<file path="src/rtl/serial_word_comparator.sv">
// serial_word_comparator: digit-serial (MSB-first) signed/unsigned g/e/l comparator.
// Optional SERIAL_CMP_EARLY_EXIT_EN ends the compare on the first deciding digit.
`default_nettype none

module serial_word_comparator #(
  parameter int WIDTH = 16,
  parameter int DIGIT = 4
) (
  input  logic             clk_i,
  input  logic             rst_ni,
  input  logic             start_i,
  input  logic             in_valid_i,
  input  logic             signed_mode_i,
  input  logic [DIGIT-1:0] a_i,
  input  logic [DIGIT-1:0] b_i,
  output logic             busy_o,
  output logic             done_o,
  output logic             g_o,
  output logic             e_o,
  output logic             l_o
);

  localparam int             NDIG   = WIDTH / DIGIT;
  localparam int             CW     = (NDIG > 1) ? $clog2(NDIG) : 1;
  localparam logic [CW-1:0]  LAST   = CW'(NDIG - 1);
  localparam logic [CW-1:0]  FIRST  = (NDIG > 1) ? CW'(1) : CW'(0);
  localparam logic           SINGLE = (NDIG == 1);

  typedef enum logic {
    IDLE = 1'b0,
    RUN  = 1'b1
  } state_e;

  state_e          state_q;
  logic [CW-1:0]   cnt_q, cnt_d;
  logic            busy_q, done_q;
  logic            g_q, e_q, l_q;
  logic            g_d, e_d, l_d;

  logic             accept;
  logic             last_digit;
  logic             early;
  logic             finish;
  logic [DIGIT-1:0] da, db;

  always_comb begin
    accept = start_i | ((state_q == RUN) & in_valid_i);

    // Offset-binary: flipping the sign bit makes the MSB digit compare as unsigned.
    da = a_i;
    db = b_i;
    if (start_i && signed_mode_i) begin
      da[DIGIT-1] = ~a_i[DIGIT-1];
      db[DIGIT-1] = ~b_i[DIGIT-1];
    end

    g_d = g_q;
    e_d = e_q;
    l_d = l_q;
    if (accept && (start_i || e_q)) begin
      g_d = (da > db);
      e_d = (da == db);
      l_d = (da < db);
    end

    last_digit = start_i ? SINGLE : (cnt_q == LAST);
`ifdef SERIAL_CMP_EARLY_EXIT_EN
    early = g_d | l_d;
`else
    early = 1'b0;
`endif
    finish = accept & (last_digit | early);

    cnt_d = cnt_q;
    if (start_i) begin
      cnt_d = FIRST;
    end else if (accept && (cnt_q != LAST)) begin
      cnt_d = cnt_q + CW'(1);
    end
  end

  always_ff @(posedge clk_i or negedge rst_ni) begin
    if (!rst_ni) begin
      state_q <= IDLE;
      cnt_q   <= '0;
      busy_q  <= 1'b0;
      done_q  <= 1'b0;
      g_q     <= 1'b0;
      e_q     <= 1'b1;
      l_q     <= 1'b0;
    end else begin
      cnt_q  <= cnt_d;
      g_q    <= g_d;
      e_q    <= e_d;
      l_q    <= l_d;
      done_q <= finish;
      if (finish) begin
        state_q <= IDLE;
        busy_q  <= 1'b0;
      end else if (start_i) begin
        state_q <= RUN;
        busy_q  <= 1'b1;
      end
    end
  end

  assign busy_o = busy_q;
  assign done_o = done_q;
  assign g_o    = g_q;
  assign e_o    = e_q;
  assign l_o    = l_q;

endmodule

`default_nettype wire
</file>
<file path="config.mk">
export PLATFORM = ihp-sg13g2
export DESIGN_NAME = serial_word_comparator
export DESIGN_NICKNAME = d
export VERILOG_FILES = /design/src/rtl/serial_word_comparator.sv
export SDC_FILE = /design/constraint.sdc
export NUM_CORES = 1
export LEC_CHECK = 0
export ABC_AREA = 1
export BUFFER_PORTS_ARGS = -buffer_cell sg13g2_buf_2
export CORE_AREA = 24 24 87 90
export DETAILED_ROUTE_END_ITERATION = 7
export DIE_AREA = 0 0 111 114
export HOLD_SLACK_MARGIN = 0.1
export SYNTH_ARGS = -nofsm -noshare
export SYNTH_HDL_FRONTEND = slang
export SYNTH_SLANG_ARGS = --single-unit
</file>
<file path="constraint.sdc">
create_clock -name clk_i -period 0.8 [get_ports clk_i]
set_input_delay 0.08 -clock clk_i [delete_from_list [all_inputs] [get_ports clk_i]]
set_output_delay 0.08 -clock clk_i [all_outputs]
set_load 0.02 [all_outputs]
</file>
==> flow_summary.yaml <==
clock_tree:
  path_clk_slew_ps: 50
  clk_root_buffer_cell: "buf_2"
  htree_num_levels: 1
  insertion_delay_ps: 150
  hold_buffers: 0
  clock-sinks: 7
  clockBufferDepth: 2
  cts_made_buffers: 3
  cts_tree: "built"
sta:
  drv_fanout: 0
  worst_pin_slew_ps: 118
  hold_ws_ps: 125
  fmax_mhz: 1330
  setup_viol: 0
  hold_violations: 0
  fin_skew_ps: 0.275
  min_period_ps: 751
  max-slew-margin-rel_pct: 95.3
  fin_crit_sh_pct: 93.9
  slew_violations: 0
  rsz0062_at_grt: "yes"
drt:
  routed_wl_um: 1710
  drc: 0
  num_vias: 395
  drt-initial-drc-count: 20
  routed-wl-metal4_um: 58
  drt_pass1_iterations: 4
  dr_wl_metal3_um: 634
  vias_per_cell: 4.70
  wl_per_cell_um: 20.3
  wl_metal2_um: 1020
  ant_nets: 0
worst_setup_path:
  required_ps: 850
  setup.worst_path.end_class: "register"
  crit_arrival_ps: 800
  r2r_cells: 6
  setup.worst_path.start: "busy_o"
  timing.setup.critical_path_class: "reg2reg"
  timing.rr.end: "g_o"
  worst-path-max-fanout: 5
  rrSetupSlack_ps: 50
  cp-endpoint: "g_o"
  critical_path.reg2reg.startpoint: "busy_o"
  cp-start-kind: "register"
die:
  die_x_um: 111
  core_mm2: 0.00380
  tap_cells: 0
  start_util_pct: 19.6
  rows: 16
  num_io_pins: 18
  die_area_mm2: 0.0127
  die_h_um: 114
status:
  status: "finished clean"
power_and_ir_drop:
  p_int_mw: 0.665
  power_density_mw_per_mm2: 875
  leakagePower_nw: 179
  ir_worst_vdd_v: 0.00233
  combPwrFrac_pct: 19.6
  power.switching_mw: 0.194
  power_frac_seq_pct: 60.9
  pwr-share-clk_pct: 19.5
  netSwitchingFraction_pct: 22.6
grt:
  busiest_layer: "Metal2"
  grt-ovfl-total: 0
  antenna_found_initial: 0
  grt_max_degree: 8
  grtUsagemetal4_pct: 0.463
  grt_pass1_wl_um: 2620
  gr-usage-all-layers_pct: 2.14
  grt_pass1_vias: 401
  use_metal2_pct: 5.71
  grtUsagemetal3_pct: 2.87
run:
  cap_viol_max_count: 0
finish:
  final_util_pct: 25.8
  fillers: 273
  syn_to_final_growth_pct: 31.6
  drive_gt1_share_pct: 31.0
  antenna_cells: 0
  final_common_cell: "buf_2"
  final_cell_mix: "21 x buf_2, 17 x nand2_1, 13 x inv_1, 6 x dfrbpq_1, 4 x nor2_1"
  fin_nets: 98
logic_synthesis:
  synthCells: 59
  synthTopCellsByArea: "dfrbpq_1 46%, nand2_1 18%, inv_1 8.8%"
  seq_area_frac_synth_pct: 46.0
  synth_area_um2: 746
  synth_largest_area_cell: "dfrbpq_1"
  avgSynthCellArea_um2: 12.6
  synth_top_area_share_pct: 46.0
  yosys_warnings: 1
  synth_nets: 72
  ys_ff_latch: 7
  synth.distinct_cells: 13
min_path:
  hold_class: "in2reg"
placement:
  numPortBuffers: 17
  gp_congestion: 0.475
  dp_hpwl_um: 1430
## power by group through the flow
stage | sequential (mW) | combinational (mW) | clock (mW)
floorplan | 0.542 | 0.0722 | 0
global placement | 0.529 | 0.149 | 0
detailed placement | 0.531 | 0.154 | 0
CTS | 0.524 | 0.159 | 0.171
global route | 0.526 | 0.189 | 0.194
finish | 0.523 | 0.168 | 0.167
## cells in the mapped netlist
cell      instances
nand2_1          18
nor3_1            1
nand2b_1          3
xor2_1            2
nand2_2           1
nor2b_1           2
nor2_1            4
nand3_1           2
a21oi_1           3
inv_1            12
o21ai_1           3
dfrbpq_1          7
a22oi_1           1
## metrics by stage
step	setup TNS (ps)	setup slack (ps)	area, µm²	total power [mW]	cells
finish	0	49.0	982	0.859	84
global route	-40.9	-25.1	982	0.909	84
CTS	0	32.5	949	0.855	82
detailed placement	0	5.61	900	0.685	76
global placement	0	47.8	900	0.678	76
floorplan	0	4.20	746	0.614	59
## registers in the layout, indices dropped and copies added, names as in the netlist
name,count
busy_o,1
cnt_q,2
done_o,1
e_o,1
g_o,1
l_o,1
## critical path, cell delays in order (launching register included)
cell and delay (ps):
dfrbpq_2 200, nand2_2 50, o21ai_1 120, buf_2 140, nand2_2 50, nor2b_1 60
nor2_1 40
## metal layers
metal / vias to the layer above / part of all wire, %
Metal1: 233 / -
Metal2: 154 / 59
Metal5: - / 0
Metal4: 0 / 3.4
Metal3: 8 / 37
## cell families (layout without fill, tap and decap cells)
kind of cell              after synthesis  in the layout  synth area share, %
AOI/OAI and AO/OA                       7              7                 8.75
xor gates and xnor gates                2              2                 3.89
and+or+nand+nor                        31             31                 32.6
DFF                                     7              7                 46.0
buffers and inverters                  12             37                 8.76
## final cells by class
type	instances	area (µm²)	area share (%)
inverters	12	65.3	6.65
flip-flops and latches	7	345	35.1
clock inverters	1	5.44	0.555
clock buffers	3	27.2	2.77
repair buffers	21	185	18.9
multi-input cells	40	354	36.0
## worst min-delay path by stage
stage / slack, ps / depth (start not counted) / from / end
final: 130 / 2 / start_i / e_o
after global routing: 120 / 2 / start_i / e_o
after CTS: 120 / 2 / start_i / e_o
after detailed placement: 290 / 2 / l_o / l_o
after global placement: 280 / 2 / start_i / e_o
after floorplan: 150 / 1 / start_i / cnt_q[1]
## repair_timing
item                       4_1_cts  5_1_grt
setup buffers                    2        2
hold endpoints to repair         0        0
setup endpoints to repair        1        3
resized for setup                0        4
pin swaps                        1        3
Power figures use the tool's default switching activity.
